The PDK used here is IHP SG13G2 with a modified .lib file: the timing, capacitance and power values were changed, while the .lef, .gds and wire RC files are unchanged. All results below are for the modified .lib, and differ from what the original PDK gives.

$ cat config.mk
export PLATFORM = ihp-sg13g2
export DESIGN_NAME = pwm_fade_controller
export DESIGN_NICKNAME = d
export VERILOG_FILES = /design/src/rtl/pwm_ctrl_pkg.sv /design/src/rtl/tick_prescaler.sv /design/src/rtl/pwm_fade_controller.sv
export SDC_FILE = /design/constraint.sdc
export NUM_CORES = 1
export LEC_CHECK = 0
export BUFFER_PORTS_ARGS = -buffer_cell sg13g2_buf_2
export CAP_MARGIN = 20
export CORE_ASPECT_RATIO = 0.6
export CORE_MARGIN = 20
export CORE_UTILIZATION = 62
export DETAILED_ROUTE_END_ITERATION = 10
export HOLD_SLACK_MARGIN = 0.03
export LIB_FILES = /design/modified/sg13g2_stdcell_typ_1p20V_25C.lib
export PLACE_DENSITY = 0.88
export RECOVER_POWER = 50
export SYNTH_ARGS = -nofsm -noshare
export SYNTH_HDL_FRONTEND = slang
export SYNTH_SLANG_ARGS = --single-unit
export TNS_END_PERCENT = 20
$ cat constraint.sdc
create_clock -name clk -period 2.5 [get_ports clk]
set_clock_uncertainty 0.1 [all_clocks]
set_input_delay 0.5 -clock clk [delete_from_list [all_inputs] [get_ports clk]]
set_output_delay 0.5 -clock clk [all_outputs]
set_load 0.05 [all_outputs]
$ cat src/rtl/pwm_ctrl_pkg.sv
// Shared types and widths for the PWM duty fade controller.
package pwm_ctrl_pkg;

    localparam int DUTY_W = 8;
    localparam int STEP_W = 4;
    localparam int DIV_W  = 8;

    typedef enum logic [1:0] {
        IDLE = 2'd0,
        UP   = 2'd1,
        DOWN = 2'd2
    } state_e;

endpackage

$ cat src/rtl/tick_prescaler.sv
// Base-tick prescaler: counts 0..TICK_DIV-1 while run is high, tick on the last count.
module tick_prescaler #(
    parameter int TICK_DIV = 1000,
    parameter int TICK_W   = 16
) (
    input  logic clk,
    input  logic rst_n,
    input  logic run,
    input  logic clear,
    output logic tick
);

    localparam logic [TICK_W-1:0] LAST = TICK_W'(TICK_DIV - 1);

    logic [TICK_W-1:0] r_cnt;

    assign tick = run && (r_cnt == LAST);

    always_ff @(posedge clk or negedge rst_n) begin
        if (!rst_n) begin
            r_cnt <= '0;
        end else if (clear) begin
            r_cnt <= '0;
        end else if (run) begin
            r_cnt <= tick ? '0 : r_cnt + TICK_W'(1);
        end
    end

endmodule

$ cat src/rtl/pwm_fade_controller.sv
// Ramps the PWM duty toward the SPI target in programmable steps, or passes it
// straight through (one cycle late) when fading is disabled.
module pwm_fade_controller
    import pwm_ctrl_pkg::*;
#(
    parameter int TICK_DIV = 1000,
    parameter int TICK_W   = 16
) (
    input  logic              clk,
    input  logic              rst_n,
    input  logic [DUTY_W-1:0] target_duty,
    input  logic              fade_en,
    input  logic [STEP_W-1:0] step_size,
    input  logic [DIV_W-1:0]  step_div,
    output logic [DUTY_W-1:0] duty_out,
    output logic              busy,
    output logic              done
);

    state_e            r_state;
    state_e            w_state_nxt;
    logic [DUTY_W-1:0] r_duty;
    logic [DUTY_W-1:0] w_duty_nxt;
    logic              r_done;
    logic              w_done_nxt;
    logic              r_busy;
    logic [DIV_W-1:0]  r_step_cnt;
    logic [DIV_W-1:0]  w_div_last;
    logic [DUTY_W-1:0] w_step;
    logic [DUTY_W:0]   w_diff_up;
    logic [DUTY_W:0]   w_diff_dn;
    logic              w_up;
    logic              w_dn;
    logic              w_tick;
    logic              w_fire;
    logic              w_clear;
    logic              w_run;

    assign w_step     = (step_size == '0) ? DUTY_W'(1) : DUTY_W'(step_size);
    assign w_div_last = (step_div == '0) ? '0 : step_div - DIV_W'(1);
    assign w_up       = target_duty > r_duty;
    assign w_dn       = target_duty < r_duty;
    assign w_diff_up  = {1'b0, target_duty} - {1'b0, r_duty};
    assign w_diff_dn  = {1'b0, r_duty} - {1'b0, target_duty};

    // Counters sit at zero whenever idle or bypassed, so every ramp starts fresh.
    assign w_clear = !fade_en || (r_state == IDLE);
    assign w_run   = (r_state != IDLE);

    tick_prescaler #(
        .TICK_DIV (TICK_DIV),
        .TICK_W   (TICK_W)
    ) u_prescaler (
        .clk   (clk),
        .rst_n (rst_n),
        .run   (w_run),
        .clear (w_clear),
        .tick  (w_tick)
    );

    // >= rather than == so shrinking step_div mid-ramp never forces a counter wrap.
    assign w_fire = w_tick && (r_step_cnt >= w_div_last);

    always_ff @(posedge clk or negedge rst_n) begin
        if (!rst_n) begin
            r_step_cnt <= '0;
        end else if (w_clear || w_fire) begin
            r_step_cnt <= '0;
        end else if (w_tick) begin
            r_step_cnt <= r_step_cnt + DIV_W'(1);
        end
    end

    always_comb begin
        w_state_nxt = r_state;
        w_duty_nxt  = r_duty;
        w_done_nxt  = 1'b0;
        if (!fade_en) begin
            w_state_nxt = IDLE;
            w_duty_nxt  = target_duty;
        end else begin
            case (r_state)
                IDLE: begin
                    if (w_up)      w_state_nxt = UP;
                    else if (w_dn) w_state_nxt = DOWN;
                end
                UP, DOWN: begin
                    if (!w_up && !w_dn) begin
                        w_state_nxt = IDLE;
                        w_done_nxt  = 1'b1;
                    end else if (w_fire && w_up) begin
                        if (w_diff_up <= {1'b0, w_step}) begin
                            w_duty_nxt  = target_duty;
                            w_state_nxt = IDLE;
                            w_done_nxt  = 1'b1;
                        end else begin
                            w_duty_nxt  = r_duty + w_step;
                            w_state_nxt = UP;
                        end
                    end else if (w_fire) begin
                        if (w_diff_dn <= {1'b0, w_step}) begin
                            w_duty_nxt  = target_duty;
                            w_state_nxt = IDLE;
                            w_done_nxt  = 1'b1;
                        end else begin
                            w_duty_nxt  = r_duty - w_step;
                            w_state_nxt = DOWN;
                        end
                    end else begin
                        w_state_nxt = w_up ? UP : DOWN;
                    end
                end
                default: w_state_nxt = IDLE;
            endcase
        end
    end

    always_ff @(posedge clk or negedge rst_n) begin
        if (!rst_n) begin
            r_state <= IDLE;
            r_duty  <= '0;
            r_done  <= 1'b0;
            r_busy  <= 1'b0;
        end else begin
            r_state <= w_state_nxt;
            r_duty  <= w_duty_nxt;
            r_done  <= w_done_nxt;
            r_busy  <= (w_state_nxt != IDLE);
        end
    end

    assign duty_out = r_duty;
    assign busy     = r_busy;
    assign done     = r_done;

endmodule

$ cat ihp-sg13g2_excerpts/config.mk
# Excerpt of ihp-sg13g2/config.mk
# The design's config.mk overrides what is set with ?=.
export DONT_USE_CELLS += \
sg13g2_lgcp_1 \
sg13g2_sighold \
sg13g2_slgcp_1 \
sg13g2_dfrbp_2
export IO_PLACER_V ?= Metal2
export IO_PLACER_H ?= Metal3
export CORE_MARGIN ?= 17.5
export PLACE_DENSITY ?= 0.65
export MIN_ROUTING_LAYER    ?= Metal2
export MAX_ROUTING_LAYER    ?= Metal5
$ cat ihp-sg13g2_excerpts/tech.lef
# Excerpt of ihp-sg13g2/lef/sg13g2_tech.lef
LAYER Metal1
  TYPE ROUTING ;
  DIRECTION HORIZONTAL ;
  PITCH 0.42 ;
  WIDTH 0.16 ;
END Metal1
LAYER Metal2
  TYPE ROUTING ;
  DIRECTION VERTICAL ;
  PITCH 0.48 ;
  WIDTH 0.20 ;
END Metal2
LAYER Metal3
  TYPE ROUTING ;
  DIRECTION HORIZONTAL ;
  PITCH 0.42 ;
  WIDTH 0.20 ;
END Metal3
LAYER Metal4
  TYPE ROUTING ;
  DIRECTION VERTICAL ;
  PITCH 0.48 ;
  WIDTH 0.20 ;
END Metal4
LAYER Metal5
  TYPE ROUTING ;
  DIRECTION HORIZONTAL ;
  PITCH 0.42 ;
  WIDTH 0.20 ;
END Metal5
# Excerpt of ihp-sg13g2/lef/sg13g2_stdcell.lef
SITE CoreSite
  CLASS CORE ;
  SIZE 0.48 BY 3.78 ;
END CoreSite
$ cat ihp-sg13g2_excerpts/setRC.tcl
# Excerpt of ihp-sg13g2/setRC.tcl
# Resistance in kohm and capacitance in pF, per um of wire. Final timing uses extracted values instead.
set_layer_rc -layer Metal2 -resistance 2.53519E-03 -capacitance 1.69121E-04
set_layer_rc -layer Metal3 -resistance 1.54329E-03 -capacitance 1.82832E-04
set_layer_rc -layer Metal4 -resistance 6.31424E-04 -capacitance 1.66454E-04
set_layer_rc -layer Metal5 -resistance 6.84051E-04 -capacitance 8.57431E-05
set_wire_rc -signal -resistance 2.07259E-03 -capacitance 1.73072E-04
set_wire_rc -clock -resistance 2.48603E-03 -capacitance 1.44812E-04
$ cat ihp-sg13g2_excerpts/modified/cells.lib
/* modified .lib: these are not the original PDK's values */
/* Excerpt of the modified library that the flow read. Cells: for some kinds of gate, the type with
   the most total area after synthesis of the first run. Some cells of the worst setup path after
   synthesis of the first run are included. Delay tables are given for some arcs of that path, cut
   to the rows and columns near its slews and loads. Of an arc's conditions, only those that set its
   delay on the path are kept. The other tables are samples, cut to their first index points. Other
   cells, attributes and tables are omitted. */
/* /design/modified/sg13g2_stdcell_typ_1p20V_25C.lib (modified) */
library (sg13g2_stdcell_typ_1p20V_25C) {
  delay_model : table_lookup;
  capacitive_load_unit (1,pf);
  leakage_power_unit : "1pW";
  time_unit : "1ns";
  voltage_unit : "1V";
  nom_voltage : 1.2;
  power_lut_template (POWER_7x7ds1) {
    variable_1 : input_transition_time;
    variable_2 : total_output_net_capacitance;
  }
  lu_table_template (TIMING_DELAY_7x7ds1) {
    variable_1 : input_net_transition;
    variable_2 : total_output_net_capacitance;
  }
  power_lut_template (passive_POWER_7x1ds1) {
    variable_1 : input_transition_time;
  }
  cell (sg13g2_a21oi_1) {
    area : 9.072;
    cell_leakage_power : 100.74;
    pin (Y) {
      direction : "output";
      function : "!((A1*A2)+B1)";
    }
    pin (A1) {
      direction : "input";
      capacitance : 0.00210974;
    }
    pin (A2) {
      direction : "input";
      capacitance : 0.00213464;
    }
    pin (B1) {
      direction : "input";
      capacitance : 0.0020148;
    }
  }
  cell (sg13g2_a21oi_2) {
    area : 14.5152;
    pin (Y) {
      direction : "output";
      function : "!((A1*A2)+B1)";
      timing () {
        related_pin : "B1";
        timing_sense : negative_unate;
        timing_type : combinational;
        when : "(A1 * !A2)";
        cell_fall (TIMING_DELAY_7x7ds1) {
          index_1 ("0.0186, 0.0966");
          index_2 ("0.001, 0.0468");
          values ( \
            "0.012826, 0.0473023", \
            "0.0252559, 0.0767923" \
          );
        }
      }
    }
    pin (A1) {
      direction : "input";
      capacitance : 0.00406913;
    }
    pin (A2) {
      direction : "input";
      capacitance : 0.0042562;
    }
    pin (B1) {
      direction : "input";
      capacitance : 0.00394808;
    }
  }
  cell (sg13g2_and2_1) {
    area : 9.072;
    cell_leakage_power : 115.592;
    pin (X) {
      direction : "output";
      function : "(A*B)";
    }
    pin (A) {
      direction : "input";
      capacitance : 0.0021866;
    }
    pin (B) {
      direction : "input";
      capacitance : 0.00218106;
    }
  }
  cell (sg13g2_and4_1) {
    area : 14.5152;
    pin (X) {
      direction : "output";
      function : "(A*B*C*D)";
      timing () {
        related_pin : "B";
        timing_sense : positive_unate;
        timing_type : combinational;
        cell_rise (TIMING_DELAY_7x7ds1) {
          index_1 ("0.0186, 0.0966, 0.174, 0.3294");
          index_2 ("0.001, 0.0234, 0.039");
          values ( \
            "0.14672, 0.242417, 0.294127", \
            "0.180603, 0.276627, 0.32888", \
            "0.207644, 0.305348, 0.357814", \
            "0.24965, 0.350748, 0.403618" \
          );
        }
      }
    }
    pin (A) {
      direction : "input";
      capacitance : 0.002038;
    }
    pin (B) {
      direction : "input";
      capacitance : 0.00214638;
    }
    pin (C) {
      direction : "input";
      capacitance : 0.00214242;
    }
    pin (D) {
      direction : "input";
      capacitance : 0.00214927;
    }
  }
  cell (sg13g2_buf_8) {
    area : 23.5872;
    cell_leakage_power : 630.348;
    pin (X) {
      direction : "output";
      function : "A";
      timing () {
        related_pin : "A";
        timing_sense : positive_unate;
        timing_type : combinational;
        cell_rise (TIMING_DELAY_7x7ds1) {
          index_1 ("0.0186, 0.0966");
          index_2 ("0.001, 0.1872");
          values ( \
            "0.0653684, 0.150592", \
            "0.109604, 0.196203" \
          );
        }
      }
    }
    pin (A) {
      direction : "input";
      capacitance : 0.0077092;
    }
  }
  cell (sg13g2_dfrbpq_1) {
    area : 48.9888;
    cell_leakage_power : 597.304;
    pin (Q) {
      direction : "output";
      function : "IQ";
      timing () {
        related_pin : "CLK";
        timing_sense : non_unate;
        timing_type : rising_edge;
        cell_rise (TIMING_DELAY_7x7ds1) {
          index_1 ("0.0186, 0.0966, 0.174");
          index_2 ("0.001, 0.0234");
          values ( \
            "0.175069, 0.248143", \
            "0.217149, 0.290866", \
            "0.245898, 0.31948" \
          );
        }
      }
    }
    pin (CLK) {
      direction : "input";
      capacitance : 0.0026035;
      internal_power () {
        rise_power (passive_POWER_7x1ds1) {
          index_1 ("0.0186, 0.0966");
          values ( \
            "0.0111573, 0.0107671" \
          );
        }
      }
    }
    pin (D) {
      direction : "input";
      capacitance : 0.00133444;
    }
    pin (RESET_B) {
      direction : "input";
      capacitance : 0.00478146;
    }
    ff (IQ,IQN) {
      clear : "RESET_B'";
      clocked_on : "CLK";
      next_state : "D";
    }
  }
  cell (sg13g2_inv_1) {
    area : 5.4432;
    cell_leakage_power : 62.3732;
    pin (Y) {
      direction : "output";
      function : "!(A)";
      timing () {
        related_pin : "A";
        timing_sense : negative_unate;
        timing_type : combinational;
        cell_rise (TIMING_DELAY_7x7ds1) {
          index_1 ("0.0186, 0.0966");
          index_2 ("0.001, 0.0234");
          values ( \
            "0.0141896, 0.0585789", \
            "0.027485, 0.0878915" \
          );
        }
      }
    }
    pin (A) {
      direction : "input";
      capacitance : 0.00223661;
    }
  }
  cell (sg13g2_mux2_2) {
    area : 19.9584;
    cell_leakage_power : 420.637;
    pin (X) {
      direction : "output";
      function : "(!S*A0)+(S*A1)";
      timing () {
        related_pin : "A0";
        timing_sense : positive_unate;
        timing_type : combinational;
        cell_rise (TIMING_DELAY_7x7ds1) {
          index_1 ("0.0186, 0.0966, 0.174");
          index_2 ("0.001, 0.0468, 0.078");
          values ( \
            "0.0639081, 0.119111, 0.150502", \
            "0.0906592, 0.14618, 0.177518", \
            "0.110093, 0.16678, 0.198108" \
          );
        }
      }
    }
    pin (A0) {
      direction : "input";
      capacitance : 0.00196818;
    }
    pin (A1) {
      direction : "input";
      capacitance : 0.00204144;
    }
    pin (S) {
      direction : "input";
      capacitance : 0.00357995;
    }
  }
  cell (sg13g2_nand2b_1) {
    area : 9.072;
    cell_leakage_power : 189.068;
    pin (Y) {
      direction : "output";
      function : "!(!A_N*B)";
      timing () {
        related_pin : "A_N";
        timing_sense : positive_unate;
        timing_type : combinational;
        cell_rise (TIMING_DELAY_7x7ds1) {
          index_1 ("0.0186, 0.0966, 0.174");
          index_2 ("0.001, 0.0234");
          values ( \
            "0.0390674, 0.0881723", \
            "0.0640808, 0.113614", \
            "0.0798563, 0.129842" \
          );
        }
      }
    }
    pin (A_N) {
      direction : "input";
      capacitance : 0.00147984;
    }
    pin (B) {
      direction : "input";
      capacitance : 0.00199674;
    }
  }
  cell (sg13g2_nor2_1) {
    area : 7.2576;
    cell_leakage_power : 67.168;
    pin (Y) {
      direction : "output";
      function : "!(A+B)";
      internal_power () {
        related_pin : "B";
        rise_power (POWER_7x7ds1) {
          index_1 ("0.0186, 0.0966");
          index_2 ("0.001, 0.0234");
          values ( \
            "0.00236173, 0.00280347", \
            "0.00227354, 0.00253567" \
          );
        }
      }
    }
    pin (A) {
      direction : "input";
      capacitance : 0.00279743;
    }
    pin (B) {
      direction : "input";
      capacitance : 0.00268554;
    }
  }
  cell (sg13g2_nor2b_2) {
    area : 12.7008;
    pin (Y) {
      direction : "output";
      function : "!(A+!B_N)";
      timing () {
        related_pin : "B_N";
        timing_sense : positive_unate;
        timing_type : combinational;
        cell_fall (TIMING_DELAY_7x7ds1) {
          index_1 ("0.0186, 0.0966");
          index_2 ("0.001, 0.0468");
          values ( \
            "0.0735521, 0.136266", \
            "0.112182, 0.175998" \
          );
        }
      }
    }
    pin (A) {
      direction : "input";
      capacitance : 0.00521792;
    }
    pin (B_N) {
      direction : "input";
      capacitance : 0.00246603;
    }
  }
  cell (sg13g2_o21ai_1) {
    area : 9.072;
    cell_leakage_power : 116.509;
    pin (Y) {
      direction : "output";
      function : "!((A1+A2)*B1)";
      timing () {
        related_pin : "A1";
        timing_sense : negative_unate;
        timing_type : combinational;
        cell_rise (TIMING_DELAY_7x7ds1) {
          index_1 ("0.0186, 0.0966");
          index_2 ("0.001, 0.0234, 0.039");
          values ( \
            "0.0668415, 0.223627, 0.330984", \
            "0.0953483, 0.256032, 0.363672" \
          );
        }
      }
      internal_power () {
        related_pin : "B1";
        rise_power (POWER_7x7ds1) {
          index_1 ("0.0186, 0.0966, 0.174");
          index_2 ("0.001, 0.0234");
          values ( \
            "0.00160531, 0.00209212", \
            "0.00145993, 0.00186839", \
            "0.00160048, 0.00173127" \
          );
        }
      }
    }
    pin (A1) {
      direction : "input";
      capacitance : 0.00279839;
    }
    pin (A2) {
      direction : "input";
      capacitance : 0.0027727;
    }
    pin (B1) {
      direction : "input";
      capacitance : 0.00266399;
    }
  }
  cell (sg13g2_or2_1) {
    area : 9.072;
    cell_leakage_power : 97.6607;
    pin (X) {
      direction : "output";
      function : "(A+B)";
      timing () {
        related_pin : "A";
        timing_sense : positive_unate;
        timing_type : combinational;
        cell_fall (TIMING_DELAY_7x7ds1) {
          index_1 ("0.0186, 0.0966, 0.174");
          index_2 ("0.001, 0.0234, 0.039");
          values ( \
            "0.0676917, 0.114884, 0.141185", \
            "0.0891242, 0.136917, 0.163241", \
            "0.104094, 0.153116, 0.179642" \
          );
        }
      }
    }
    pin (A) {
      direction : "input";
      capacitance : 0.00207375;
    }
    pin (B) {
      direction : "input";
      capacitance : 0.00192958;
    }
  }
  cell (sg13g2_xnor2_1) {
    area : 14.5152;
    cell_leakage_power : 241.511;
    pin (Y) {
      direction : "output";
      function : "!(A^B)";
      timing () {
        related_pin : "A";
        timing_sense : non_unate;
        timing_type : combinational;
        cell_rise (TIMING_DELAY_7x7ds1) {
          index_1 ("0.0186, 0.0966, 0.174");
          index_2 ("0.001, 0.0234");
          values ( \
            "0.0467806, 0.160317", \
            "0.0704665, 0.187981", \
            "0.0851806, 0.211876" \
          );
        }
      }
    }
    pin (A) {
      direction : "input";
      capacitance : 0.00387904;
    }
    pin (B) {
      direction : "input";
      capacitance : 0.00351093;
    }
  }
}
Results with the modified .lib:
Word level (Yosys, flattened, before mapping). Index checks and enable logic that the tools add are counted.

$add $sub $neg: 7. Multiply operators: 0. Divide/modulo/power cells: 0. $lt $le $gt $ge: 5. Equality and inequality tests: 6. Shift operators: 0. Multiplexer cells: 31. Bitwise gates (word level): 0. Reduce and logical (&&, ||, !) cells: 18.

Operators with widths (number): $mux W8 (10); $mux W16 (3); $le A9 B4 Y1 (2); $sub A8 B8 Y9 (2); $add A16 B1 Y16 const B (1); $eq A16 B10 Y1 const B (1); $mux W2 (8); $add A8 B1 Y8 const B (1); $add A8 B4 Y8 (1); $ge A8 B8 Y1 (1); $gt A8 B8 Y1 (1); $logic_not A8 Y1 (1); $lt A8 B8 Y1 (1); $mux W1 (8); $reduce_bool A2 Y1 (4); $sub A8 B1 Y8 const B (1); $sub A8 B4 Y8 (1); $logic_and A1 B1 Y1 (4); $logic_not A4 Y1 (1); $mux W4 (1); $pmux W2 S2 (1); $logic_not A1 Y1 (3); $ne A3 B1 Y1 const B (1); $reduce_and A3 Y1 (1); 7 further kinds (8).

Bits in registers: 36. Bits in latches: 0. Memory bits (writable): 0. Bits in read-only memories: 0. Input port bits: 23. Output and inout port bits: 10. Logic and storage cells: 73. Memories kept: 0.

Depth between registers and ports, before layout. Gate-level depths: netlist of the first run.

Depth in word-level cells: 10. Gate-level depth with buffers: 15.

Cells and area by module. A second synthesis of the first run with hierarchy kept.

Cells, all modules: 536. Area, all modules: 6826.9 µm².

By module, submodules not included: pwm_fade_controller (instances 1, cells each 445, area an instance 5281.1 µm², sequential area each 979.8 µm²); tick_prescaler (instances 1, cells each 91, area an instance 1545.8 µm², sequential area each 783.8 µm²).

Worst setup path after synthesis of the first run. OpenSTA, ideal clock, no wires.

Path kind: input port to flip-flop. Start point: input target_duty[5]. End point: register r_busy (netlist: busy). Arrival time: 1.928 ns. Data required time: 2.269 ns. Path slack: 0.341 ns. Cell stages on the path: 12. Cells stage by stage: buf_8 > nor2b_2 > buf_8 > nor4_2 > and4_1 > buf_8 > a21oi_2 > nor4_2 > and2_1 > nor4_1 > or2_1 > or2_1.

Longest elaborated chain between the ends: 9.

RTL lines: start, declared (RTL line pwm_fade_controller.sv:11) `input logic [DUTY_W-1:0] target_duty,`; $sub A8 B8 Y9 (RTL line pwm_fade_controller.sv:44) `assign w_diff_dn = {1'b0, r_duty} - {1'b0, target_duty};`; $le A9 B4 Y1 (RTL line pwm_fade_controller.sv:101) `if (w_diff_dn <= {1'b0, w_step}) begin`; $mux W2 (RTL line pwm_fade_controller.sv:101); $mux W2 (RTL line pwm_fade_controller.sv:100) `end else if (w_fire) begin`; $mux W2 (RTL line pwm_fade_controller.sv:91) `end else if (w_fire && w_up) begin`; $mux W2 (RTL line pwm_fade_controller.sv:88) `if (!w_up && !w_dn) begin`; $pmux W2 S2 (*) (RTL line pwm_fade_controller.sv:82) `case (r_state)`; $mux W2 (*) (RTL line pwm_fade_controller.sv:78) `if (!fade_en) begin`; via w_state_nxt[1] (RTL line pwm_fade_controller.sv:21) `state_e w_state_nxt;`; $reduce_bool A2 Y1 (*) (RTL line pwm_fade_controller.sv:128) `r_busy <= (w_state_nxt != IDLE);`; end signal, assigned (RTL line pwm_fade_controller.sv:128); end, declared (RTL line pwm_fade_controller.sv:26) `logic r_busy;`.

Mark *: on every way through the listed nets, which the timed path passes. The rest lies on a longest branch. A chain may end at the register's enable or synchronous reset.

Worst setup path after layout of the first run.
Start point: input step_div[1]. End point: register r_duty[4] (netlist: duty_out[4]).

Longest elaborated chain between the ends: 9.

RTL lines: start, declared (RTL line pwm_fade_controller.sv:14) `input logic [DIV_W-1:0] step_div,`; $sub A8 B1 Y8 / $logic_not A8 Y1 (equally long branches) (RTL line pwm_fade_controller.sv:40) `assign w_div_last = (step_div == '0) ? '0 : step_div - DIV_W'(1);`; $mux W8 (*) (RTL line pwm_fade_controller.sv:40); $ge A8 B8 Y1 (*) (RTL line pwm_fade_controller.sv:62) `assign w_fire = w_tick && (r_step_cnt >= w_div_last);`; $logic_and A1 B1 Y1 (*) (RTL line pwm_fade_controller.sv:62); $logic_and A1 B1 Y1 (RTL line pwm_fade_controller.sv:91); $mux W8 (RTL line pwm_fade_controller.sv:91); $mux W8 (RTL line pwm_fade_controller.sv:88); $mux W8 (RTL line pwm_fade_controller.sv:82); $mux W8 (RTL line pwm_fade_controller.sv:78); end signal, assigned (RTL line pwm_fade_controller.sv:126) `r_duty <= w_duty_nxt;`; end, declared (RTL line pwm_fade_controller.sv:22) `logic [DUTY_W-1:0] r_duty;`.

Every way passes the cells marked *; elsewhere a longest branch is shown, timed or not. The select of a mux whose other input is x is not followed.

Cells and area after synthesis of the first run, for the excerpt's cell types.
Cells by type: dfrbpq_1 (number 36, area of all instances 1763.6 µm²); nor2_1 (number 59, area of all instances 428.2 µm²); o21ai_1 (number 46, area of all instances 417.3 µm²); xnor2_1 (number 26, area of all instances 377.4 µm²); nand2b_1 (number 28, area of all instances 254.0 µm²); a21oi_1 (number 25, area of all instances 226.8 µm²); buf_8 (number 8, area of all instances 188.7 µm²); inv_1 (number 27, area of all instances 147.0 µm²); and2_1 (number 15, area of all instances 136.1 µm²); or2_1 (number 10, area of all instances 90.7 µm²); mux2_2 (number 3, area of all instances 59.9 µm²); nor2b_2 (number 4, area of all instances 50.8 µm²); a21oi_2 (number 3, area of all instances 43.5 µm²); and4_1 (number 1, area of all instances 14.5 µm²); types not in the excerpt (27) (number 225, area of all instances 2503.4 µm²); total (number 516, area of all instances 6701.9 µm²).

Worst setup path after synthesis of the first run, arc by arc. OpenSTA, ideal clock, no wires.

Path kind: input port to flip-flop. Input arrival: 0.5000 ns.

Arcs: buf_8 (pins A->X, edge in and out fall->fall, input slew 0.0000 ns, load 0.0184 pF, cell delay 0.0705 ns, output arrival 0.5705 ns); nor2b_2 (pins B_N->Y, edge in and out fall->fall, input slew 0.0256 ns, load 0.0102 pF, cell delay 0.0896 ns, output arrival 0.6602 ns); buf_8 (pins A->X, edge in and out fall->fall, input slew 0.0681 ns, load 0.0272 pF, cell delay 0.1122 ns, output arrival 0.7724 ns); nor4_2 (pins A->Y, edge in and out fall->rise, input slew 0.0320 ns, load 0.0070 pF, cell delay 0.1590 ns, output arrival 0.9314 ns); and4_1 (pins B->X, edge in and out rise->rise, input slew 0.1290 ns, load 0.0078 pF, cell delay 0.2215 ns, output arrival 1.1528 ns); buf_8 (pins A->X, edge in and out rise->rise, input slew 0.0672 ns, load 0.0224 pF, cell delay 0.1029 ns, output arrival 1.2557 ns); a21oi_2 (pins B1->Y, edge in and out rise->fall, input slew 0.0315 ns, load 0.0072 pF, cell delay 0.0200 ns, output arrival 1.2757 ns); nor4_2 (pins A->Y, edge in and out fall->rise, input slew 0.0315 ns, load 0.0252 pF, cell delay 0.2738 ns, output arrival 1.5495 ns); and2_1 (pins B->X, edge in and out rise->rise, input slew 0.2839 ns, load 0.0081 pF, cell delay 0.1926 ns, output arrival 1.7421 ns); nor4_1 (pins D->Y, edge in and out rise->fall, input slew 0.0600 ns, load 0.0021 pF, cell delay 0.0442 ns, output arrival 1.7863 ns); or2_1 (pins A->X, edge in and out fall->fall, input slew 0.0362 ns, load 0.0032 pF, cell delay 0.0772 ns, output arrival 1.8636 ns); or2_1 (pins B->X, edge in and out fall->fall, input slew 0.0211 ns, load 0.0013 pF, cell delay 0.0643 ns, output arrival 1.9278 ns).

Arrival time: 1.9278 ns. Data required time: 2.2693 ns. Path slack: 0.3415 ns.

Results with the modified .lib:
==> results, run 1 <==
- The number of buffers inserted during clock tree synthesis is 9.
- The library cells used most frequently in the layout, excluding fill and tap cells, are 59 x sg13g2_nor2_1, 46 x sg13g2_o21ai_1, 36 x sg13g2_dfrbpq_1.
- The origin of the critical flop-to-flop path is duty_out[7].
- The final non-filler cell total is 544.
- The number of max-fanout violations in the final report is 0.
- In this run the worst hold path is classified as reg2reg.
- The portion of total power attributed to the clock network is 16.1%.
- The floorplan die width is 174.2 microns.
- Global routing consumed, over all layers together, 8.856% of the routing resources.
- The remaining antenna violation count after routing is 0.
- The most common flop cell mapped by yosys is sg13g2_dfrbpq_1.
- Summing the areas of all compound-gate instances in the mapped netlist gives 16.51% of the synthesized area.
- The area overhead of the layout relative to synthesis is 1.570%.
- The CTS clock-pin slew for the worst setup and hold paths is about 50 ps.
- The global route total overflow is 0.
- The arrival time of the worst setup path is between 2000 and 2500 ps.
- The switching power is ~470 uW.
- The first global-routing pass estimated 22280 microns of wire.
- The number of DRC markers in iteration 0 is 194.
- Setup repair after global routing left no endpoint under its margin.
- CTS saw 36 sinks.
- In this run, post-CTS repair resized a total of 0 instances.
- The finished cells cover ~0.0068 sq mm.
- The leakage power is between 200 and 300 nW.
- The slew of the pin with the lowest slew margin is ~480 ps.
- Total power for the finished layout comes to between 1.5 and 2 mW.
- TritonCTS built the clock tree.
- The sequential cell area fraction in the yosys report is a little over a quarter.
- The post-layout net count is 565.
- The xor-xnor portion of the synthesized cell area is around 10%.
- The first-pass detailed-route iteration total is 4.
- Measured against the total synthesized area, the mux share comes to under 10%.
- Synthesis inferred 36 register bits.
- The core region is 0.01012 sq mm.
- In the final layout, the multi-input gates occupy around 0.0043 sq mm.
- Port buffering added 32 buffers.
- The data required time at the worst endpoint is roughly 2500 ps.
- The buffers inserted during post-CTS setup optimization is 0.
- The smallest clock period supported by the final layout is computed as between 2000 and 2500 ps.
- In the routed design, unresolved DRC markers number 0.
- 33 I/O pins were placed.
- After filler insertion, the fill cell instance count of the layout stands at between 500 and 600.
- Setup violations remaining at the end of the flow were counted as 0.
- Using the TritonRoute via totals, the vias-per-cell ratio works out to 6.700.
- In this run the worst setup path begins at step_div[1].
- The count of final max-slew check failures was 0.
- The proportion of power drawn by flip-flops and latches is 53.6%.
- The instance count after placement with tap cells included is 531.
- Of all nets on the critical path, the largest fanout is 8.
- The maximum clock frequency is 460.1 MHz.
- The count of synthesis-stage warnings from yosys is 1.
- Summing the areas of all and, or, nand and nor instances in the mapped netlist gives a little over a third of the synthesized area.
- Entering global routing, the biggest net connects 9 pins.
- The total wire length after detailed routing is approximately 13000 microns.
- The full die area is about 0.021 sq mm.
- The cts-stage hold buffer count is 0.
- The combinational share of power is a little over 30%.
- Measured against its own limit, the worst slew margin works out to about four fifths.
- In this run the vertical extent of the chip is 120.5 microns.
- The number of different library cells used by synthesis comes to between 40 and 50.
- The worst-skew pair later-pin latency is approximately 260 ps.
- The peak supply drop is approximately 0.0035 V.
- The H-tree was split into 3 levels.
- The half-perimeter wire length after detailed placement is around 11000 microns.
- The internal power is 1.164 mW.
- For this configuration, the core starts out at a cell density of about 66%.
- The largest family of logic cells by synthesized area is simple AND/OR/NAND/NOR gates.
- 0 antenna diodes ended up in the layout.
- The flow ran to the end, and the final reports show no timing, DRC or antenna violations.
- The congestion estimate from routability-driven global placement came to ~0.49.
- When the netlist entered floorplanning its net count stood at about 540.
- Across the run, the number of max-cap violations was 0.
- The wire length per cell after detailed routing is approximately 24 microns.
- Of the cells placed in the final design, the portion with a size suffix greater than 1 is 13.05%.
- The worst setup path is launched from an input port.
- The synthesized netlist occupies a cell area of 0.006702 sq mm.
- For this design the ratio of total power to cell area is around 240 mW/mm^2.
- Setup total negative slack on the finished layout was measured at 0 ps.
- The startpoint identified for the worst hold timing path is r_step_cnt[7].
- The via count of the first global-routing pass came to roughly 3800.
- The total cell area at the placement stage is around 0.0066 sq mm.
- Across all layers, the routed design uses 3645 vias.
- The critical path class is in2reg.
- A synthesized cell averages approximately 13 sq um.
- The final cycle utilization of the critical path is between 80 and 90%.
- Across the whole layout, storage elements account for around 0.0018 sq mm.
- The floorplan has 20 rows.
- Counting along the longest clock path gives a buffer depth of 2.
- Synthesis produced a netlist whose cell count is around 520.
- The clock root buffer is sg13g2_buf_4.
- The most common cell after layout, fill and taps aside is sg13g2_nor2_1.
- The final-report hold violation count was 0.
- The number of well taps is 0.
- The number of antenna violations at the first check in global routing is 0.
- The fraction of power spent switching nets is around 29%.
- STA classifies the critical path endpoint as a flip-flop.
## synth_stat cells (2+ instances only)
cell	number	share of area [%]
sg13g2_a221oi_1	13	2.8
sg13g2_nor2_2	3	0.49
sg13g2_nor4_2	6	1.9
sg13g2_nand3_1	14	1.9
sg13g2_dfrbpq_1	36	26
sg13g2_xor2_1	20	4.3
sg13g2_a21oi_2	3	0.65
sg13g2_buf_8	8	2.8
sg13g2_nor2_1	59	6.4
sg13g2_or2_2	2	0.32
sg13g2_mux2_1	3	0.81
sg13g2_or4_1	4	0.87
sg13g2_nand2b_1	28	3.8
sg13g2_inv_1	27	2.2
sg13g2_nor2b_1	14	1.9
sg13g2_nand4_1	10	1.6
sg13g2_nor2b_2	4	0.76
sg13g2_nor4_1	13	2.1
sg13g2_or2_1	10	1.4
sg13g2_nand2b_2	2	0.43
sg13g2_o21ai_1	46	6.2
sg13g2_nand3b_1	3	0.57
sg13g2_xnor2_1	26	5.6
sg13g2_buf_1	23	2.5
sg13g2_buf_2	4	0.54
sg13g2_and3_1	7	1.3
sg13g2_or3_1	4	0.76
sg13g2_and2_1	15	2.0
sg13g2_nand2_1	33	3.6
sg13g2_mux2_2	3	0.89
sg13g2_a22oi_1	13	2.1
sg13g2_buf_4	7	1.5
sg13g2_a21oi_1	25	3.4
sg13g2_a21o_1	7	1.3
sg13g2_nor3_1	15	2.0
## final cells by class
| cell class | count | area share, % |
|---|---|---|
| multi-input cells | 410 | 62.47 |
| flip-flops and latches | 36 | 25.91 |
| clock buffers | 13 | 2.452 |
| repair buffers | 58 | 7.010 |
| inverters | 27 | 2.159 |
## registers in the layout, summed over array words and instances (netlist names)
register	flops
busy	1
done	1
duty_out	8
r_state	2
r_step_cnt	8
u_prescaler.r_cnt	16
## metrics by stage
step,hold slack (ps),worst slack (ps),utilization (%)
2_1_floorplan,161.3,341.5,-
3_3_place_gp,176.2,214.7,65.61
3_5_place_dp,176.0,124.6,65.61
4_1_cts,191.1,391.7,67.26
5_1_grt,209.2,223.8,67.24
6_report,192.4,326.7,67.24
## worst paths after layout
path | cells after the start | to | slack, ps
worst max-delay path | 11 | duty_out[4] | 330
worst min-delay path | 2 | r_step_cnt[7] | 190
worst max register to register | 9 | duty_out[4] | 330
worst min register to register | 2 | r_step_cnt[7] | 190
max in group asynchronous | 3 | u_prescaler.r_cnt[3] | 1230
min in group asynchronous | 1 | u_prescaler.r_cnt[10] | 450
## worst max-delay path, stage by stage
cell and delay [ps]:
sg13g2_buf_2 100, sg13g2_nor4_2 290, sg13g2_buf_1 220, sg13g2_xnor2_1 70, sg13g2_a221oi_1 100, sg13g2_a21oi_2 80
sg13g2_nor4_2 390, sg13g2_nor2_2 180, sg13g2_nand3_1 70, sg13g2_a21oi_1 50, sg13g2_nor4_2 130
## routing by layer
layer   track usage [%]  wire length, microns  part of all wire [%]  vias to the layer above
Metal1                -                     -                     -                     1852
Metal2            19.66                  5995                    45                     1707
Metal3            16.16                  6935                    52                       86
Metal4          0.02242                   326                   2.5                        0
Metal5                0                     0                     0                        -
## power by group through the flow
stage	Sequential [mW]	Combinational, mW	Clock, mW
6_report	0.873	0.494	0.262
5_1_grt	0.877	0.541	0.288
4_1_cts	0.872	0.484	0.265
3_5_place_dp	0.883	0.480	0
3_3_place_gp	0.881	0.468	0
2_1_floorplan	0.909	0.348	0
## kinds of logic (layout without fill, tap and decap cells)
| kind of cell | Yosys count | in the layout |
|---|---|---|
| buffers and inverters | 70 | 98 |
| XOR/XNOR | 46 | 46 |
| AO/OA/AOI/OAI | 107 | 107 |
| AND/OR/NAND/NOR | 251 | 251 |
| flip-flops | 36 | 36 |
| multiplexers | 6 | 6 |
No activity file was read; power rests on OpenSTA's default activity.
==> run 2, diff against run 1 <==
--- a/config.mk
+++ b/config.mk
@@ -5,15 +5,16 @@
 export SDC_FILE = /design/constraint.sdc
 export NUM_CORES = 1
 export LEC_CHECK = 0
+export ABC_AREA = 1
 export BUFFER_PORTS_ARGS = -buffer_cell sg13g2_buf_2
 export CAP_MARGIN = 20
 export CORE_ASPECT_RATIO = 0.6
 export CORE_MARGIN = 20
-export CORE_UTILIZATION = 62
+export CORE_UTILIZATION = 50
 export DETAILED_ROUTE_END_ITERATION = 10
 export HOLD_SLACK_MARGIN = 0.03
 export LIB_FILES = /design/modified/sg13g2_stdcell_typ_1p20V_25C.lib
-export PLACE_DENSITY = 0.88
+export PLACE_DENSITY = 0.74
 export RECOVER_POWER = 50
 export SYNTH_ARGS = -nofsm -noshare
 export SYNTH_HDL_FRONTEND = slang
Results with the modified .lib:
==> run 2 against run 1 <==
Against the previous run:
- first-iteration DRC count is 36% lower
- wire length decreased by 8.7%
- combinational power shrank 15%
- area after synthesis fell by 7.6%
- count of clock-buffer cells in the layout did not move
- sequential share of layout area is 0.48 points higher
- cell count is 16% higher
- largest power group unchanged
- highest routed layer unchanged
==> results, run 2 <==
- After filler insertion, the fill cell instance count of the layout stands at around 750.
- The count of cells along the worst register-to-register path is 19.
- The sum of Metal3 wire segment lengths after detailed routing is approximately 6400 microns.
- The CTS clock-pin slew for the worst setup and hold paths is 30 ps.
- After synthesis, the cell types taking the most area are sg13g2_dfrbpq_1 28%, sg13g2_nand2_1 20%, sg13g2_inv_1 10%.
- The number of input and output port buffers inserted is 32.
- The ratio of total power to cell area is between 200 and 250 mW/mm^2.
- Buffers added to address setup during post-CTS repair amount to 0.
- The biggest area consumer among synthesized cells is sg13g2_dfrbpq_1.
- The TritonCTS clock tree is done.
- The floorplan die width is around 180 microns.
- The placeable core region is around 0.012 sq mm.
- The global route total overflow is 0.
- The aggregate negative setup slack is 0 ps.
- The critical path ends at duty_out[7].
- The first global-routing pass estimated about 20000 microns of wire.
- Once the floorplan was initialized, standard cells occupied a little over half of the core.
- The area share of the leading cell type in the synthesized netlist is 28.48%.
- The leakage power is 433.1 nW.
- The min-delay analysis places its worst path in the category reg2reg.
- The boundary pin count is 33.
- Wires add up to 12110 microns.
- The H-tree was split into 3 levels.
- The clock root buffer is sg13g2_buf_8.
- Of all nets on the critical path, the largest fanout is 6.
- Routability-driven placement finished with a final weighted congestion of 0.5133.
- The slowest stage of the critical path is the sg13g2_buf_1 cell.
- The run finished with clean final reports.
- The half-perimeter wire length after detailed placement is between 10000 and 15000 microns.
- For this run, the register share of the synthesized area comes to roughly 28%.
- Synthesis produced a netlist with a net count of 607.
- The number of well taps is 0.
- After clock tree synthesis, the repair step resized 0 gates.
- The die covers about 0.023 sq mm.
- The cts-stage hold buffer count is 0.
- At the placement stage, the worst setup path has a slack of between 600 and 700 ps.
- The total global-route track usage is 7.223%.
- The die is between 100 and 150 microns tall.
- Row generation in the floorplan step produced 22 rows.
- The worst-skew pair later-pin latency is 200 ps.
- The library cell used most frequently in the layout, excluding fill and tap cells, is sg13g2_nand2_1.
- Synthesis inferred 36 register bits.
- The final layout contains ~650 nets.
- The detail route stage leaves a number of antenna-violating nets equal to 0.
- Setup repair after global routing left no endpoint under its margin.
- A synthesized cell averages 10.60 sq um.
- Counting every instance in the synthesized netlist gives 584.
- The slew of the pin with the lowest slew margin is approximately 280 ps.
- The number of max-fanout violations in the final report came to 0.
- The clock period minus worst slack is 1701 ps.
- For this run, the leading register cell type out of synthesis is sg13g2_dfrbpq_1.
- Of the available clock period, the critical path in the final layout requires 68.02%.
- In this run the critical register-to-register path is captured at duty_out[7].
- The most frequently used cell type in the post-synthesis netlist is sg13g2_nand2_1.
- The most common cell type on the critical path is sg13g2_nand2_1.
- The first-pass detailed-route iteration total is 4.
- In the routed design, unresolved DRC markers number 0.
- The data required time at the worst endpoint is 2470 ps.
- The Metal4 wirelength from detailed routing is around 190 microns.
- Counting along the longest clock path gives a buffer depth of 2.
- STA classifies the critical path startpoint as an input port.
- The overall power of the completed layout is between 1.5 and 2 mW.
- The CTS sink count is 36.
- The flop-to-flop setup slack is 900 ps.
- The post-synthesis instance area is about 0.0062 sq mm.
- The share of post-route cells with drive strength above 1 is between 10% and 20%.
- The origin of the critical flop-to-flop path is duty_out[4].
- In the synthesized netlist, the cells that appear most often are 167 x sg13g2_nand2_1, 119 x sg13g2_inv_1, 64 x sg13g2_a21oi_1.
- Compared with the post-synthesis result, the final layout area differs by 7.940%.
- Entering global routing, the biggest net connects 9 pins.
- By startpoint and endpoint, the worst setup path is classified as in2reg.
- The tool flagged a number of max-cap violations equal to 0.
- The peak supply drop is approximately 0.0054 V.
- The via count of the first global-routing pass is roughly 3600.
- Counting flops per register, the top entry is u_prescaler.r_cnt.
- After detailed routing, the number of vias per cell comes to around 5.5.
- Based on the critical path, the design can be clocked at up to 588.0 MHz.
- The register with the most flip-flops in the layout has 16 of them.
- The number of antenna violations at the first check in global routing is 0.
- The critical path starts at target_duty[5].
- The number of buffers inserted during clock tree synthesis is 9.
- Walking the worst path, the cells encountered are buf_2, inv_1, nand2_1, inv_1, nor2_2, nand2_1, inv_2, nand2_1, inv_2, nand3_1, a21oi_1, nand2_1, inv_1, nand3_1, buf_1, nand3_1, nand3_1, nand2_1, nand2_1, nand2_2.
- Hold timing on the final database bottoms out at a slack of slightly above 200 ps.
- In the final routing, the length of wire on Metal2 measures approximately 5500 microns.
- The number of DRC markers in iteration 0 is between 100 and 150.
- The final-report setup violation count is 0.
- The number of antenna repair diodes is 0.
- The final-report hold violation count was 0.
- In this run, distinct cell masters in the synthesized netlist total 30.
- The worst setup path is captured at a flip-flop.
- At the worst endpoint, the arrival time is 1670 ps.
- Setup slack closes at 799.4 ps.
- The count of final max-slew check failures is 0.
- The count of synthesis-stage warnings from yosys is 1.
- The via count is around 3500.
- Headroom to the max-slew limit came out at about 90%.
- The top cell types in the final layout, fill and taps aside, are 167 x sg13g2_nand2_1, 119 x sg13g2_inv_1, 64 x sg13g2_a21oi_1.
- The wire length per cell after detailed routing is ~19 microns.
- The peak per-stage delay on the critical path is approximately 190 ps.
run 2: worst min path at each step:
| stage | startpoint | end | cells past startpoint |
|---|---|---|---|
| 2_1_floorplan | u_prescaler.r_cnt[15] | u_prescaler.r_cnt[15] | 2 |
| 3_3_place_gp | u_prescaler.r_cnt[15] | u_prescaler.r_cnt[15] | 2 |
| 3_5_place_dp | u_prescaler.r_cnt[15] | u_prescaler.r_cnt[15] | 2 |
| 4_1_cts | u_prescaler.r_cnt[15] | u_prescaler.r_cnt[15] | 2 |
| 5_1_grt | u_prescaler.r_cnt[15] | u_prescaler.r_cnt[15] | 2 |
| 6_report | u_prescaler.r_cnt[15] | u_prescaler.r_cnt[15] | 2 |
run 2: cell type report:
| cell class | instances | area (sq um) | area share [%] |
|---|---|---|---|
| sequential | 36 | 1764 | 26.38 |
| multi-input combinational | 401 | 3495 | 52.28 |
| clock buffer | 13 | 248.6 | 3.719 |
| timing repair buffer | 43 | 362.9 | 5.429 |
| inverter | 140 | 814.7 | 12.19 |
run 2: critical path: cells and delay by family:
| family | cells | cell delay, ps |
|---|---|---|
| and+or+nand+nor | 12 | 690 |
| buffers and inverters | 7 | 400 |
| AOI/OAI and AO/OA | 1 | 70 |
run 2: cells by family (layout without fill, tap and decap cells):
logic type,count (synthesis),in the layout,share of synthesized area (%)
and+or+nand+nor,308,308,41.23
buffers and inverters,147,196,15.09
AOI/OAI and AO/OA,82,82,12.63
DFF,36,36,28.48
xor gates and xnor gates,11,11,2.578
run 2: routing by layer:
| metal | track usage, % | part of all wire [%] | vias up |
|---|---|---|---|
| Metal1 | - | - | 1925 |
| Metal2 | 14.68 | 45 | 1507 |
| Metal3 | 14.18 | 53 | 50 |
| Metal4 | 0 | 1.6 | 0 |
| Metal5 | 0 | 0 | - |
run 2: stage by stage:
step	cell area [sq um]	utilization, %	std cells
after floorplan	6193	-	584
after global placement	6443	54.16	620
after detailed placement	6443	54.16	620
after CTS	6692	56.25	633
after global routing	6684	56.19	633
final	6684	56.19	633
run 2: power by group:
group          switching [mW]  internal, mW
combinational           0.263         0.158
sequential             0.0232         0.826
clock                   0.145         0.238
==> run 3, diff against run 2 <==
--- a/config.mk
+++ b/config.mk
@@ -5,7 +5,7 @@
 export SDC_FILE = /design/constraint.sdc
 export NUM_CORES = 1
 export LEC_CHECK = 0
-export ABC_AREA = 1
+export ABC_AREA = 0
 export BUFFER_PORTS_ARGS = -buffer_cell sg13g2_buf_2
 export CAP_MARGIN = 20
 export CORE_ASPECT_RATIO = 0.6
@@ -14,7 +14,7 @@
 export DETAILED_ROUTE_END_ITERATION = 10
 export HOLD_SLACK_MARGIN = 0.03
 export LIB_FILES = /design/modified/sg13g2_stdcell_typ_1p20V_25C.lib
-export PLACE_DENSITY = 0.74
+export PLACE_DENSITY = 0.73
 export RECOVER_POWER = 50
 export SYNTH_ARGS = -nofsm -noshare
 export SYNTH_HDL_FRONTEND = slang
==> constraint.sdc (replaced) <==
create_clock -name clk -period 1.63 [get_ports clk]
set_clock_uncertainty 0.1 [all_clocks]
set_input_delay 0.326 -clock clk [delete_from_list [all_inputs] [get_ports clk]]
set_output_delay 0.326 -clock clk [all_outputs]
set_load 0.05 [all_outputs]
Results with the modified .lib:
==> run 3 against run 2 <==
Against the previous run:
- the flow now finishes with violations (negative setup slack)
- clock power grew 61%
- sequential share of layout area shrank 4.7 points
- via count grew 21%
- register-to-register slack lost 1000 ps
- sequential cell count is the same
- sequential power grew 59%
- critical path depth shrank 5
- first-iteration DRC count grew 90%
- worst hold slack lost 16 ps
- cell count grew 8.4%
- total power grew 76%
- core utilization grew 7.1 points
- critical endpoint is now duty_out[6]
- largest cell class unchanged
==> results, run 3 (synthesis gave the netlist of run 1 again) <==
- The wire length on Metal2 is approximately 7600 microns.
- The routed design could run at a clock period as short as approximately 1800 ps.
- The post-layout net count is around 700.
- The number of hold buffers added after CTS was 0.
- After layout, the design draws a total of slightly below 3 mW.
- The y dimension of the die is approximately 130 microns.
- The Metal4 wirelength from detailed routing is just under 800 microns.
- The remaining design rule violation count is 0.
- The cell type of the slowest stage on the worst timing path is sg13g2_nor4_2.
- In this run the clock root is driven by a sg13g2_buf_8.
- The path class of the tightest hold or removal check is reg2reg.
- Measured in cells, the most critical reg-to-reg path has a length of 12.
- The full die area is about 0.025 sq mm.
- The library cell used most frequently in the layout, excluding fill and tap cells, is sg13g2_buf_1.
- The wire length of the first global-routing pass is approximately 26000 microns.
- For this configuration, the core starts out at a cell density of 51.64%.
- The via count of the first global-routing pass is about 4300.
- The CTS clock-pin slew for the worst setup and hold paths is about 30 ps.
- The area taken by flip-flops and latches is about 0.0018 sq mm.
- Data arrives at the worst endpoint at 1760 ps.
- In the finished design, the share of the clock period the worst path needs comes to 110.1%.
- The TritonCTS clock tree is done.
- The final worst-path setup slack is -164.6 ps.
- In this run the deepest clock path goes through 2 buffers.
- The run finished, with violations left.
- The placeable core region is 0.01298 sq mm.
- The H-tree depth is 3.
- The worst-skew pair later-pin latency is roughly 200 ps.
- Leaving out fill and tap cells, the most frequent cells in the layout are 149 x sg13g2_buf_1, 56 x sg13g2_nor2_1, 46 x sg13g2_o21ai_1, 46 x sg13g2_buf_2, 33 x sg13g2_nand2_1.
- The number of antenna violations at the first check in global routing is 0.
- The path with the worst hold slack has its endpoint at r_step_cnt[7].
- The routed design uses around 7700 microns of Metal3 wire.
- The count of final max-slew check failures is 0.
- The number of well taps is 0.
- The worst setup path is captured at a flip-flop.
- The final RePlAce weighted congestion is between 0.4 and 0.5.
- The data required time at the worst endpoint is about 1600 ps.
- The global route total overflow is 0.
- The final design area excluding fillers is 0.008210 sq mm.
- The ratio of total power to cell area is between 300 and 400 mW/mm^2.
- The routed via count divided by cell count is about 6.1.
- Port buffering added 32 buffers.
- The CTS sink count is 36.
- The area of the multi-input gates is ~0.0044 sq mm.
- The worst-case IR drop observed on VDD is approximately 0.0095 V.
- The number of max-fanout violations in the final report came to 0.
- Entering global routing, the biggest net connects 9 pins.
- Together, buffers and inverters on the worst path number 5.
- The first-pass detailed-route iteration total is 5.
- Setup violations remaining at the end of the flow were counted as 12.
- For the pin with the worst max-slew slack, the measured transition is between 200 and 300 ps.
- The maximum clock frequency is between 500 and 600 MHz.
- More flip-flops sit in one register than any other, and that register is u_prescaler.r_cnt.
- The number of stages on the worst hold path is 2.
- 0 antenna diodes ended up in the layout.
- The floorplan has 23 rows.
- The layout has between 600 and 700 filler cells.
- The destination of the worst register-to-register timing path is duty_out[1].
- The startpoint identified for the worst register-to-register timing path is duty_out[1].
- The leakage power is ~420 nW.
- Among cell families on the critical path, the largest total delay comes from simple AND/OR/NAND/NOR gates.
- Headroom to the max-slew limit came out at between 80 and 90%.
- The half-perimeter wire length after detailed placement is 12570 microns.
- Across the run, the number of max-cap violations was 0.
- In this run, CTS created clock tree buffers numbering 9.
- The final-report hold violation count is 0.
- By startpoint and endpoint, the worst setup path is classified as in2reg.
- Of the cells placed in the final design, the portion with a size suffix greater than 1 is 17.49%.
- Setup repair after global routing could not meet its margin everywhere.
- The detailed router finished its first iteration with between 200 and 250 violations.
- For this run, the slowest stage of the critical path takes 160 ps.
- The total wire length after detailed routing is ~16000 microns.
- The largest driver fanout on the critical path is 6.
- The total cell area at the placement stage is approximately 0.0076 sq mm.
- The register with the most flip-flops in the layout has 16 of them.
- The signal on the critical path passes through buf_2, nor4_2, buf_2, nand3_1, nor2b_1, nor2_1, o21ai_1, buf_2, nor2_2, nand4_1, buf_4, buf_1, nor3_2, nand3b_1, a221oi_1.
- Counting stages on the worst path, the most repeated cell is sg13g2_buf_2.
- Signal routing reaches up to Metal5.
- Across all layers, the routed design uses approximately 4200 vias.
- The flop-to-flop setup slack is -140 ps.
- The worst setup path is launched from an input port.
- Cells fill approximately 63% of the core in the end.
- The final reports fail on negative setup slack.
- The area overhead of the layout relative to synthesis is 22.50%.
- Measured along the x axis, the die boundary spans 189.5 microns.
- The wire length per cell after detailed routing is 23.46 microns.
- The hold path startpoint is r_step_cnt[7].
- The detail route stage leaves a number of antenna-violating nets equal to 0.
- The boundary pin count is 33.
- The total global-route track usage is under 10%.
## run 3: cell types whose count changed in the layout (fill, tap and decap cells not counted), sizes merged, moves of 16 or more
| cell | delta |
|---|---|
| a21oi | -40 |
| buf | +157 |
| inv | -113 |
| nand2 | -155 |
| nand3 | -47 |
| nor2 | +42 |
| nor2b | +17 |
| nor4 | +17 |
| o21ai | +39 |
| xnor2 | +16 |
| xor2 | +19 |
## run 3: area by class of cell
| class | count | share of cell area, % |
|---|---|---|
| clock buffer | 16 | 3.293 |
| timing repair buffer | 197 | 20.02 |
| inverter | 27 | 1.790 |
| multi-input combinational | 410 | 53.26 |
| sequential | 36 | 21.64 |
## run 3: power by group
part,internal (mW),switching (mW)
combinational,0.408,0.539
clock,0.382,0.235
sequential,1.30,0.0496
total,2.09,0.824
## run 3: routing by layer
layer	vias to the layer above	track usage (%)
Metal5	-	0
Metal1	2137	-
Metal3	158	15.32
Metal2	1917	19.55
Metal4	4	0
## run 3: worst max-delay path by stage
stage	startpoint	endpoint	depth (start not counted)
final	step_div[1]	duty_out[6]	15
after CTS	duty_out[1]	busy	12
after detailed placement	target_duty[5]	duty_out[1]	11
after global routing	duty_out[1]	duty_out[5]	12
after floorplan	target_duty[6]	duty_out[4]	14
after global placement	step_div[1]	duty_out[4]	11
## run 3: worst register-to-register path, stage by stage (launching register included)
cell             delay [ps]
sg13g2_dfrbpq_2         260
sg13g2_xnor2_1          110
sg13g2_buf_8            120
sg13g2_nand2_2           40
sg13g2_nor4_2           100
sg13g2_and4_1           240
sg13g2_buf_2            150
sg13g2_nor4_2            60
sg13g2_buf_8            100
sg13g2_xnor2_1          110
sg13g2_nor2_1            60
sg13g2_xnor2_1           80
sg13g2_o21ai_1           80
## run 3: per-stage QoR
stage,setup WS [ps],hold slack [ps],cells,setup TNS (ps)
after global routing,-264.8,208.2,686,-2777
after detailed placement,-376.4,185.3,651,-5414
after floorplan,-287.0,161.3,516,-2502
after global placement,-293.0,177.6,651,-3985
final,-164.6,189.3,686,-1409
after CTS,-109.0,194.8,680,-934.6
## run 3: repair_timing
item / in CTS / in global routing
endpoints found under the setup margin: 18 / 21
pin swaps: 23 / 17
setup buffers: 13 / 6
gates resized for setup: 14 / 17
